**src/rtl/mips_controller.sv**
```systemverilog
// Multicycle control FSM for the 8-bit MIPS datapath: four byte fetches, decode, execute, memory, writeback.
// Optional ADDI support is compiled in when the CTRL_ADDI_EN macro is defined.
module mips_controller (
    input  logic       clk,
    input  logic       reset,
    input  logic [5:0] op,
    input  logic [5:0] funct,
    input  logic       zero,
    output logic       memread,
    output logic       memwrite,
    output logic       alusrca,
    output logic [1:0] alusrcb,
    output logic [2:0] alucontrol,
    output logic       iord,
    output logic [3:0] irwrite,
    output logic       memtoreg,
    output logic       regdst,
    output logic       regwrite,
    output logic       pcen,
    output logic [1:0] pcsource
);

    localparam logic [5:0] OP_LB    = 6'b100000;
    localparam logic [5:0] OP_SB    = 6'b101000;
    localparam logic [5:0] OP_RTYPE = 6'b000000;
    localparam logic [5:0] OP_BEQ   = 6'b000100;
    localparam logic [5:0] OP_J     = 6'b000010;
`ifdef CTRL_ADDI_EN
    localparam logic [5:0] OP_ADDI  = 6'b001000;
`endif

    localparam logic [5:0] FN_ADD = 6'b100000;
    localparam logic [5:0] FN_SUB = 6'b100010;
    localparam logic [5:0] FN_AND = 6'b100100;
    localparam logic [5:0] FN_OR  = 6'b100101;
    localparam logic [5:0] FN_SLT = 6'b101010;

    typedef enum logic [3:0] {
        FETCH1  = 4'd0,
        FETCH2  = 4'd1,
        FETCH3  = 4'd2,
        FETCH4  = 4'd3,
        DECODE  = 4'd4,
        MEMADR  = 4'd5,
        LBRD    = 4'd6,
        LBWR    = 4'd7,
        SBWR    = 4'd8,
        RTYPEEX = 4'd9,
        RTYPEWR = 4'd10,
        BEQEX   = 4'd11,
`ifdef CTRL_ADDI_EN
        ADDIEX  = 4'd13,
        ADDIWR  = 4'd14,
`endif
        JEX     = 4'd12
    } state_t;

    state_t state;
    logic   pcwrite;
    logic   pcwritecond;

    always_ff @(posedge clk) begin
        if (reset) begin
            state <= FETCH1;
        end else begin
            case (state)
                FETCH1:  state <= FETCH2;
                FETCH2:  state <= FETCH3;
                FETCH3:  state <= FETCH4;
                FETCH4:  state <= DECODE;
                DECODE: begin
                    case (op)
                        OP_LB, OP_SB: state <= MEMADR;
                        OP_RTYPE:     state <= RTYPEEX;
                        OP_BEQ:       state <= BEQEX;
                        OP_J:         state <= JEX;
`ifdef CTRL_ADDI_EN
                        OP_ADDI:      state <= ADDIEX;
`endif
                        default:      state <= FETCH1;
                    endcase
                end
                MEMADR: begin
                    if (op == OP_LB)      state <= LBRD;
                    else if (op == OP_SB) state <= SBWR;
                    else                  state <= FETCH1;
                end
                LBRD:    state <= LBWR;
                LBWR:    state <= FETCH1;
                SBWR:    state <= FETCH1;
                RTYPEEX: state <= RTYPEWR;
                RTYPEWR: state <= FETCH1;
                BEQEX:   state <= FETCH1;
                JEX:     state <= FETCH1;
`ifdef CTRL_ADDI_EN
                ADDIEX:  state <= ADDIWR;
                ADDIWR:  state <= FETCH1;
`endif
                default: state <= FETCH1;
            endcase
        end
    end

    // Outputs are forced low while reset is held so no strobe leaks out of the reset cycle,
    // even though the state register only returns to FETCH1 on the next edge.
    always_comb begin
        memread     = 1'b0;
        memwrite    = 1'b0;
        alusrca     = 1'b0;
        alusrcb     = 2'b00;
        alucontrol  = 3'b000;
        iord        = 1'b0;
        irwrite     = '0;
        memtoreg    = 1'b0;
        regdst      = 1'b0;
        regwrite    = 1'b0;
        pcsource    = 2'b00;
        pcwrite     = 1'b0;
        pcwritecond = 1'b0;
        if (!reset) begin
            alucontrol = 3'b010;
            case (state)
                FETCH1, FETCH2, FETCH3, FETCH4: begin
                    memread = 1'b1;
                    irwrite = 4'b0001 << state[1:0];
                    alusrcb = 2'b01;
                    pcwrite = 1'b1;
                end
                DECODE:  alusrcb = 2'b11;
                MEMADR: begin
                    alusrca = 1'b1;
                    alusrcb = 2'b10;
                end
                LBRD: begin
                    memread = 1'b1;
                    iord    = 1'b1;
                end
                LBWR: begin
                    regwrite = 1'b1;
                    memtoreg = 1'b1;
                end
                SBWR: begin
                    memwrite = 1'b1;
                    iord     = 1'b1;
                end
                RTYPEEX: begin
                    alusrca = 1'b1;
                    case (funct)
                        FN_ADD:  alucontrol = 3'b010;
                        FN_SUB:  alucontrol = 3'b110;
                        FN_AND:  alucontrol = 3'b000;
                        FN_OR:   alucontrol = 3'b001;
                        FN_SLT:  alucontrol = 3'b111;
                        default: alucontrol = 3'b010;
                    endcase
                end
                RTYPEWR: begin
                    regwrite = 1'b1;
                    regdst   = 1'b1;
                end
                BEQEX: begin
                    alusrca     = 1'b1;
                    alucontrol  = 3'b110;
                    pcwritecond = 1'b1;
                    pcsource    = 2'b01;
                end
                JEX: begin
                    pcwrite  = 1'b1;
                    pcsource = 2'b10;
                end
`ifdef CTRL_ADDI_EN
                ADDIEX: begin
                    alusrca = 1'b1;
                    alusrcb = 2'b10;
                end
                ADDIWR:  regwrite = 1'b1;
`endif
                default: ;
            endcase
        end
        pcen = pcwrite | (pcwritecond & zero);
    end

endmodule

```
**config.mk**
```make
export PLATFORM = ihp-sg13g2
export DESIGN_NAME = mips_controller
export DESIGN_NICKNAME = d
export VERILOG_FILES = /design/src/rtl/mips_controller.sv
export SDC_FILE = /design/constraint.sdc
export NUM_CORES = 1
export LEC_CHECK = 0
export CAP_MARGIN = 20
export CORE_AREA = 17 17 80 83
export DETAILED_ROUTE_END_ITERATION = 6
export DIE_AREA = 0 0 97 100
export DONT_BUFFER_PORTS = 1
export PLACE_DENSITY_LB_ADDON = 0.3
export REMOVE_ABC_BUFFERS = 1
export SLEW_MARGIN = 25
export SYNTH_ARGS = -nofsm -noshare
export SYNTH_HDL_FRONTEND = slang
export SYNTH_SLANG_ARGS = --single-unit
```
**constraint.sdc**
```tcl
create_clock -name clk -period 0.8 [get_ports clk]
set_input_delay 0 -clock clk [delete_from_list [all_inputs] [get_ports clk]]
set_output_delay 0 -clock clk [all_outputs]
set_load 0.01 [all_outputs]
```
; ---- Word-level counts from Yosys, hierarchy flattened
; Index checks and enable logic that the tools add are counted.
[word_totals]
ff_bits = 4
inputBits = 15
out_inout_bits = 19
[op_classes]
n_eq_ne = 20
shift = 1
muxes = 31
bitwise = 2
reduce_logical = 9
[op_table]
columns = cell, n
row1 = $eq A6 B6 Y1 const B, 6
row2 = $pmux W4 S8, 1
row3 = $eq A4 B4 Y1 const B, 5
row4 = $mux W1, 18
row5 = $eq A4 B3 Y1 const B, 4
row6 = $mux W4, 4
row7 = $pmux W4 S4, 1
row8 = $pmux W3 S4, 1
row9 = $reduce_or A5 Y1, 2
row10 = $eq A4 B2 Y1 const B, 2
row11 = $eq A6 B2 Y1 const B, 1
row12 = $eq A6 B3 Y1 const B, 1
row13 = $logic_not A6 Y1, 1
row14 = $pmux W2 S3, 1
row15 = $pmux W3 S2, 1
row16 = $reduce_or A2 Y1, 3
row17 = $eq A4 B1 Y1 const B, 1
row18 = $logic_not A4 Y1, 1
row19 = $mux W2, 2
row20 = $pmux W2 S2, 1
row21 = $reduce_or A4 Y1, 1
row22 = $shl A1 B2 Y4 const A, 1
row23 = $mux W3, 1
row24 = $reduce_or A3 Y1, 1
row25 = other kinds (2), 2

; ---- Logic depth before layout (Yosys ltp)
; Gate-level depths: netlist of run 1.
[logic_depth]
ltp_word = 5
depth_mapped = 5
depth_no_buf = 4

; ---- Worst setup path after synthesis of run 1
; No wires, ideal clock.
[synth_timing]
kind = register -> register
from = register state[2]
to = register state[2]
setup_time_ps = 126
t_arrival_ps = 648
required_ps = 674
path_slack_ps = 26
stages_incl_launch_ff = 6
path_buffers = 1
synth_period_minus_slack_ps = 774
path_cell_list = dfrbpq_1 -> buf_2 -> nand2b_1 -> nor4_1 -> nand3b_1 -> a21oi_1
[synth_via]
elab_chain_len = 2
word_cells_on_any_way = 9
[synth_lines]
columns = item, line
row1 = start: declaration, 58  ; state_t state;
row2 = start signal: assignment, 64  ; state <= FETCH1;
row3 = start signal: assignment, 67  ; FETCH1: state <= FETCH2;
row4 = start signal: assignment, 68  ; FETCH2: state <= FETCH3;
row5 = $eq A4 B4 Y1 (tied with other cells), 66  ; case (state)
row6 = $pmux W4 S8 (*), 66
; Mark *: on every way between the ends. The rest lies on a longest branch, timed or not.
; A chain may end at the register's enable or synchronous reset.

; ---- Final worst setup path of run 1
[layout_timing]
from = register state[0]
to = register state[2]
; Same word-level chain as after synthesis.

==> results of run 1 <==
[metrics by stage]
step / hold slack (ns) / setup WS (ns) / TNS [ns] / power (mW) / cells
2_1_floorplan: 0.03526 / -0.04919 / -0.1059 / 0.3759 / 91
3_3_place_gp: 0.04547 / -0.04156 / -0.1144 / 0.4276 / 122
3_5_place_dp: 0.04612 / -0.05228 / -0.2642 / 0.4290 / 122
4_1_cts: 0.02277 / -0.09254 / -0.9510 / 0.5955 / 134
5_1_grt: 0.02525 / -0.2080 / -2.624 / 0.6940 / 139
6_report: 0.02914 / -0.1560 / -1.232 / 0.6581 / 139
[power by group through the flow]
stage	combinational, mW	clock, mW	sequential, mW
after floorplan	0.0778	0	0.298
after global placement	0.134	0	0.294
after detailed placement	0.135	0	0.294
after CTS	0.178	0.122	0.295
after global routing	0.256	0.137	0.301
final	0.239	0.120	0.299
[Yosys cell counts]
master and number:
nand4_1 2, buf_8 1, xnor2_1 1, buf_1 1, a21oi_1 13, nor3_1 9
tiehi 1, and2_1 1, inv_1 8, nor2b_1 4, a221oi_1 1, or4_1 1
nand2b_1 7, nor4_2 1, nand3b_1 2, a21o_1 1, nand3_1 2, nand2_1 8
a22oi_1 2, nand2b_2 2, dfrbpq_1 4, nor3_2 1, nor4_1 3, o21ai_1 4
or2_1 2, buf_2 2, nor2_1 8
[cell families (layout without fill, tap and decap cells)]
family | count (synthesis) | in the layout | share of synthesized area
AO/OA/AOI/OAI | 21 | 21 | 0.1996
other | 1 | 4 | 0.007131
flip-flops | 4 | 4 | 0.1925
buffers and inverters | 12 | 56 | 0.09092
XOR/XNOR | 1 | 1 | 0.01426
AND/OR/NAND/NOR | 53 | 53 | 0.4956
[layout make-up]
| type | instances | share of cell area |
|---|---|---|
| Clock buffer | 3 | 0.01582 |
| Inverter | 8 | 0.03059 |
| Multi-Input combinational cell | 75 | 0.5032 |
| Sequential cell | 4 | 0.1181 |
| Tie cell | 4 | 0.01688 |
| Timing Repair Buffer | 45 | 0.3154 |
[worst max path at each step]
| stage | from | endpoint | slack [ns] | cells past startpoint |
|---|---|---|---|---|
| after global placement | state[0] | state[1] | -0.04 | 4 |
| final | state[0] | state[2] | -0.16 | 5 |
| after floorplan | state[3] | state[1] | -0.05 | 4 |
| after detailed placement | state[2] | state[1] | -0.05 | 4 |
| after global routing | state[0] | state[2] | -0.21 | 5 |
| after CTS | state[2] | alucontrol[0] | -0.09 | 5 |
[worst max-delay path: stages (launching register included)]
cell	delay [ns]
dfrbpq_2	0.23
buf_2	0.10
nand2b_1	0.09
nor3_1	0.15
a21oi_1	0.13
a21oi_1	0.12
[per-layer routing]
| metal | track usage | wire length [microns] |
|---|---|---|
| Metal2 | 0.1337 | 2077 |
| Metal3 | 0.06798 | 1361 |
| Metal4 | 0 | 180 |
| Metal5 | 0 | 0 |
[timing repair]
item | 4_1_cts | 5_1_grt
gates resized for setup | 29 | 29
pin swaps | 8 | 11
endpoints found under the setup margin | 21 | 23
hold buffers | 3 | 0
hold endpoints to repair | 3 | 0
setup buffers | 6 | 5
==> results.sh, run 1 <==
export IMPL_swShare=0.2567
export IMPL_dieWidth_microns=97
export IMPL_fanout_violations=0
export IMPL_fin_crit_sh=1.195
export IMPL_area_growth_pct=68.98
export IMPL_fin_util=0.4558
export IMPL_multi_input_comb_area_sq_um=865.5
export IMPL_final_min_clock_period_ns=0.9560
export IMPL_dr_pass1_iters=4
export IMPL_yosys_warnings=1
export IMPL_clk_insertion_delay_late_ns=0.14
export IMPL_dpl_cell_area_sq_um=1248
export IMPL_critPathKind="register to register"
export IMPL_synth_cell_type_count=27
export IMPL_reg2reg_setup_slack_ns=-0.16
export IMPL_clock_power_share=0.182
export IMPL_arrival_ns=0.96
export IMPL_cts_root_buf="buf_2"
export IMPL_via_per_inst=5.950
export IMPL_min_from="reset"
export IMPL_worstSetupEndpointType="register"
export IMPL_vias=827
export IMPL_drive_gt1_frac=0.4748
export IMPL_min_to="pcen"
export IMPL_antenna_found_initial=0
export IMPL_grt_setup_unrepaired="true"
export IMPL_power_frac_seq=0.455
export IMPL_drtIter0Drc=137
export IMPL_grt_max_degree=8
export IMPL_ys_ff_latch=4
export IMPL_hold_path_class="primary input to primary output"
export IMPL_cap_viol_max_count=0
export IMPL_powerDensity_nw_per_um2=382.6
export IMPL_synth_seq_area_share=0.1925
export IMPL_globalRouteTotalUtil=0.04792
export IMPL_largest_reg_flops=4
export IMPL_ff2ff_path_depth=5
export IMPL_power_frac_comb=0.364
export IMPL_yosys_area_top_type_share=0.1925
export IMPL_ios=34
export IMPL_final_cell_area_sq_um=1720
export IMPL_required_ns=0.80
export IMPL_slew_headroom=0.9167
export IMPL_syn_area_sq_um=1018
export IMPL_worstPathMaxFanout=5
export IMPL_taps=0
export IMPL_regArea_sq_um=203.2
export IMPL_setup_violations=18
export IMPL_rr_endpoint="state[2]"
export IMPL_final_setup_skew_ns=0.003174
export IMPL_gp_congestion=0.4726
export IMPL_clk_pin_slew_ns=0.03
export IMPL_die_h_microns=100
export IMPL_whs_path_depth=1
export IMPL_final_common_cell="buf_2"
export IMPL_grt_pass1_vias=760
export IMPL_grt_first_pass_wirelength_microns=4946
export IMPL_avgSynthCellArea_sq_um=11.06
export IMPL_finalHoldViolCount=0
export IMPL_drt_total_wl_microns=3619
export IMPL_synth_area_leaders="dfrbpq_1 19%, a21oi_1 12%, nor3_1 8.0%, nand2b_1 6.2%, nand2_1 5.7%"
export IMPL_clock_path_buffers=2
export IMPL_post_drt_wl_per_cell_microns=26.04
export IMPL_yosys_area_top_type="dfrbpq_1"
export IMPL_diodes=0
export IMPL_numCtsBuffers=3
export IMPL_fillers=237
export IMPL_fin_ws_ns=-0.1560
export IMPL_dp_hpwl_microns=2562
export IMPL_tightest_slew_ns=0.2089
export IMPL_drv_slew=0
export IMPL_violations="setup timing"
export IMPL_cts_tree="done"
export IMPL_grt_overflow=0
export IMPL_syn_inst=92
export IMPL_p_switching_mw=0.1690
export IMPL_die_area_sq_um=9700
export IMPL_startpoint_type="register"
export IMPL_htree_levels=1
export IMPL_portBuffers=0
export IMPL_drc=0
export IMPL_ir_worst_vdd_v=0.004600
export IMPL_reg2reg_from="state[0]"
export IMPL_clock_sinks=4
export IMPL_fp_row_count=16
export IMPL_start_util=0.2697
export IMPL_p_int_mw=0.4890
export IMPL_ant_nets=0
export IMPL_finalNetCount=156
export IMPL_outcome="complete, but fails checks"
export IMPL_regMostFlops="state"
export IMPL_final_cell_mix="19 x buf_2, 17 x buf_1, 8 x a21oi_2"
export IMPL_fmaxAchievable_mhz=1046
export IMPL_core_sq_um=3774
export IMPL_p_leak_nw=139.3
export IMPL_top_regs="state: 4 flops"
No activity file was read; power rests on OpenSTA's default activity.
==> run 2, diff against run 1 <==
--- a/config.mk
+++ b/config.mk
@@ -7,2 +7,3 @@
 export LEC_CHECK = 0
+export ABC_AREA = 1
 export CAP_MARGIN = 20
==> constraint.sdc (replaced) <==
create_clock -name clk -period 0.8 [get_ports clk]
set_input_delay 0.08 -clock clk [delete_from_list [all_inputs] [get_ports clk]]
set_output_delay 0.08 -clock clk [all_outputs]
set_load 0.01 [all_outputs]
==> run 2 against run 1 <==
Critical path depth grew 1. Final area shrank 5.4%. Flip-flop and latch count unchanged. Critical path type is now register to primary output. First-iteration DRC count fell by 64%. The flow still finishes with violations (setup timing). Maximum frequency grew 2.8%. Clock-buffer cell count unchanged. Largest power group is now combinational logic. Non-clock buffer count down 5. Power is 87% higher. Sequential power up 38%. Routed wire length is 13% lower. Utilization shrank 2.5 points. Largest cell class unchanged.
==> results.sh, run 2 <==
export IMPL_core_sq_um=3774
export IMPL_drtIter0Drc=50
export IMPL_clock_path_buffers=2
export IMPL_vias=784
export IMPL_grt_first_pass_wirelength_microns=4860
export IMPL_setup_violations=21
export IMPL_gp_congestion=0.5319
export IMPL_finalNetCount=176
export IMPL_final_min_clock_period_ns=0.9302
export IMPL_critPathKind="register to primary output"
export IMPL_drive_gt1_frac=0.4906
export IMPL_violations="setup timing"
export IMPL_outcome="complete, but fails checks"
export IMPL_clock_sinks=4
export IMPL_tightest_slew_ns=0.1900
export IMPL_cpPeakStageDelay_ns=0.20
export IMPL_routed_wl_metal4_microns=15
export IMPL_cts_hold_fix_buffers=0
export IMPL_htree_levels=1
export IMPL_crit_path_cell_trace="inv_4 -> nor2_2 -> buf_1 -> inv_2 -> buf_2 -> o21ai_1"
export IMPL_avgSynthCellArea_sq_um=9.570
export IMPL_final_cell_area_sq_um=1628
export IMPL_final_cells=159
export IMPL_path_delay_family="buffers and inverters"
export IMPL_final_setup_tns_ns=-1.503
export IMPL_startpoint_type="register"
export IMPL_hold_path_class="primary input to register"
export IMPL_crit_buf_inv=4
export IMPL_fmaxAchievable_mhz=1075
export IMPL_antenna_found_initial=0
export IMPL_ios=34
export IMPL_drt_total_wl_microns=3151
export IMPL_crit_slowest_cell="dfrbpq_2"
export IMPL_cts_root_buf="buf_2"
export IMPL_clk_insertion_delay_late_ns=0.14
export IMPL_dr_pass1_iters=4
export IMPL_taps=0
export IMPL_regMostFlops="state"
export IMPL_dieWidth_microns=97
export IMPL_clk_pin_slew_ns=0.03
export IMPL_finalHoldViolCount=0
export IMPL_slew_headroom=0.9242
export IMPL_netlist_top_cells_count="23 x nand2_1, 19 x nor2_1, 18 x inv_1"
export IMPL_metal3_length_microns=1411
export IMPL_synth_cell_type_count=19
export IMPL_final_cell_mix="25 x buf_1, 21 x nor2_2, 18 x nand2_2"
export IMPL_final_setup_skew_ns=0.006329
export IMPL_grt_setup_unrepaired="true"
export IMPL_worstSetupEndpointType="primary output"
export IMPL_syn_area_sq_um=1081
export IMPL_post_drt_wl_per_cell_microns=19.82
export IMPL_numCtsBuffers=3
export IMPL_ys_ff_latch=4
export IMPL_placed_cells=141
export IMPL_cts_tree="done"
export IMPL_grt_max_degree=7
export IMPL_dpl_cell_area_sq_um=1286
export IMPL_ant_nets=0
export IMPL_fp_row_count=16
export IMPL_wl_metal2_microns=1723
export IMPL_worstPathMaxFanout=5
export IMPL_globalRouteTotalUtil=0.04647
export IMPL_area_growth_pct=50.50
export IMPL_die_h_microns=100
export IMPL_power_mw=1.229
export IMPL_grt_overflow=0
export IMPL_arrival_ns=0.85
export IMPL_yosys_warnings=1
export IMPL_drv_slew=0
export IMPL_ys_dominant_reg_cell="dfrbpq_1"
export IMPL_powerDensity_nw_per_um2=754.9
export IMPL_synth_seq_area_share=0.1812
export IMPL_required_ns=0.72
export IMPL_ir_worst_vdd_v=0.02225
export IMPL_yosys_area_top_type_share=0.1812
export IMPL_cap_viol_max_count=0
export IMPL_via_per_inst=4.931
export IMPL_yosys_area_top_type="dfrbpq_1"
export IMPL_grt_pass1_vias=830
export IMPL_diodes=0
export IMPL_fin_ws_ns=-0.1302
export IMPL_drc=0
export IMPL_die_area_sq_um=9700
export IMPL_fin_util=0.4313
export IMPL_p_leak_nw=140.6
export IMPL_largest_reg_flops=4
export IMPL_fin_crit_sh=1.163
export IMPL_yosysMostFrequentCell="nand2_1"
export IMPL_portBuffers=0
export IMPL_top_regs="state: 4 flops"
export IMPL_dp_hpwl_microns=2515
export IMPL_synth_area_leaders="dfrbpq_1 18%, nand2_1 15%, nor2_1 13%, nor2_2 10%, inv_1 9.1%"
export IMPL_final_common_cell="buf_1"
export IMPL_fanout_violations=0
export IMPL_syn_inst=113
export IMPL_start_util=0.2865
==> run 2: report_power, final <==
group	total [mW]	switching [mW]	internal [mW]
registers	0.414	0.0581	0.356
clock network	0.127	0.0540	0.0732
logic	0.687	0.374	0.313
==> run 2: logic make-up after synthesis <==
| kind of cell | synth area share |
|---|---|
| other | 0.006711 |
| AO/OA/AOI/OAI | 0.08725 |
| buffers and inverters | 0.1141 |
| AND/OR/NAND/NOR | 0.6107 |
| flip-flops | 0.1812 |
==> run 2: metal layers <==
metal | vias up | part of all wire | global-route usage
Metal3 | 4 | 0.45 | 0.07140
Metal1 | 432 | - | -
Metal4 | 0 | 0.0048 | 0
Metal2 | 348 | 0.55 | 0.1220
Metal5 | - | 0 | 0
==> run 2: worst reg2reg max path, stage delays in order (launching register included) <==
cell	delay, ns
dfrbpq_2	0.20
inv_4	0.03
nor2_2	0.11
buf_1	0.10
nand2_2	0.07
nor2b_1	0.07
nand2_1	0.07
nand2_2	0.04
nor2_2	0.03
nor2b_2	0.04
==> run 2: final cells by class <==
class,count,area (sq um)
Sequential cell,4,203.2
Tie cell,4,29.03
Clock buffer,3,27.22
Timing Repair Buffer,40,366.5
Multi-Input combinational cell,87,860.0
Fill cell,262,2146
Inverter,21,141.5
==> run 2: worst paths after layout <==
| check | startpoint | cells after the start | slack [ns] | to |
|---|---|---|---|---|
| max | state[2] | 6 | -0.13 | regwrite |
| min | op[2] | 2 | 0.06 | state[1] |
| max reg2reg | state[2] | 9 | -0.08 | state[3] |
| min reg2reg | state[2] | 4 | 0.55 | state[1] |
==> run 2: timing repair <==
item                                    in CTS  in global routing
setup buffers                               10                  7
endpoints found under the setup margin      23                 23
resized for setup                           40                 16
pin swaps                                   17                 17
==> run 2: stage by stage <==
| stage | setup slack [ns] | hold slack, ns |
|---|---|---|
| finish | -0.1302 | 0.06324 |
| global route | -0.2000 | 0.07453 |
| CTS | -0.1139 | 0.06855 |
| detailed placement | -0.07681 | 0.2104 |
| global placement | -0.08110 | 0.2099 |
| floorplan | 0.001443 | 0.1953 |
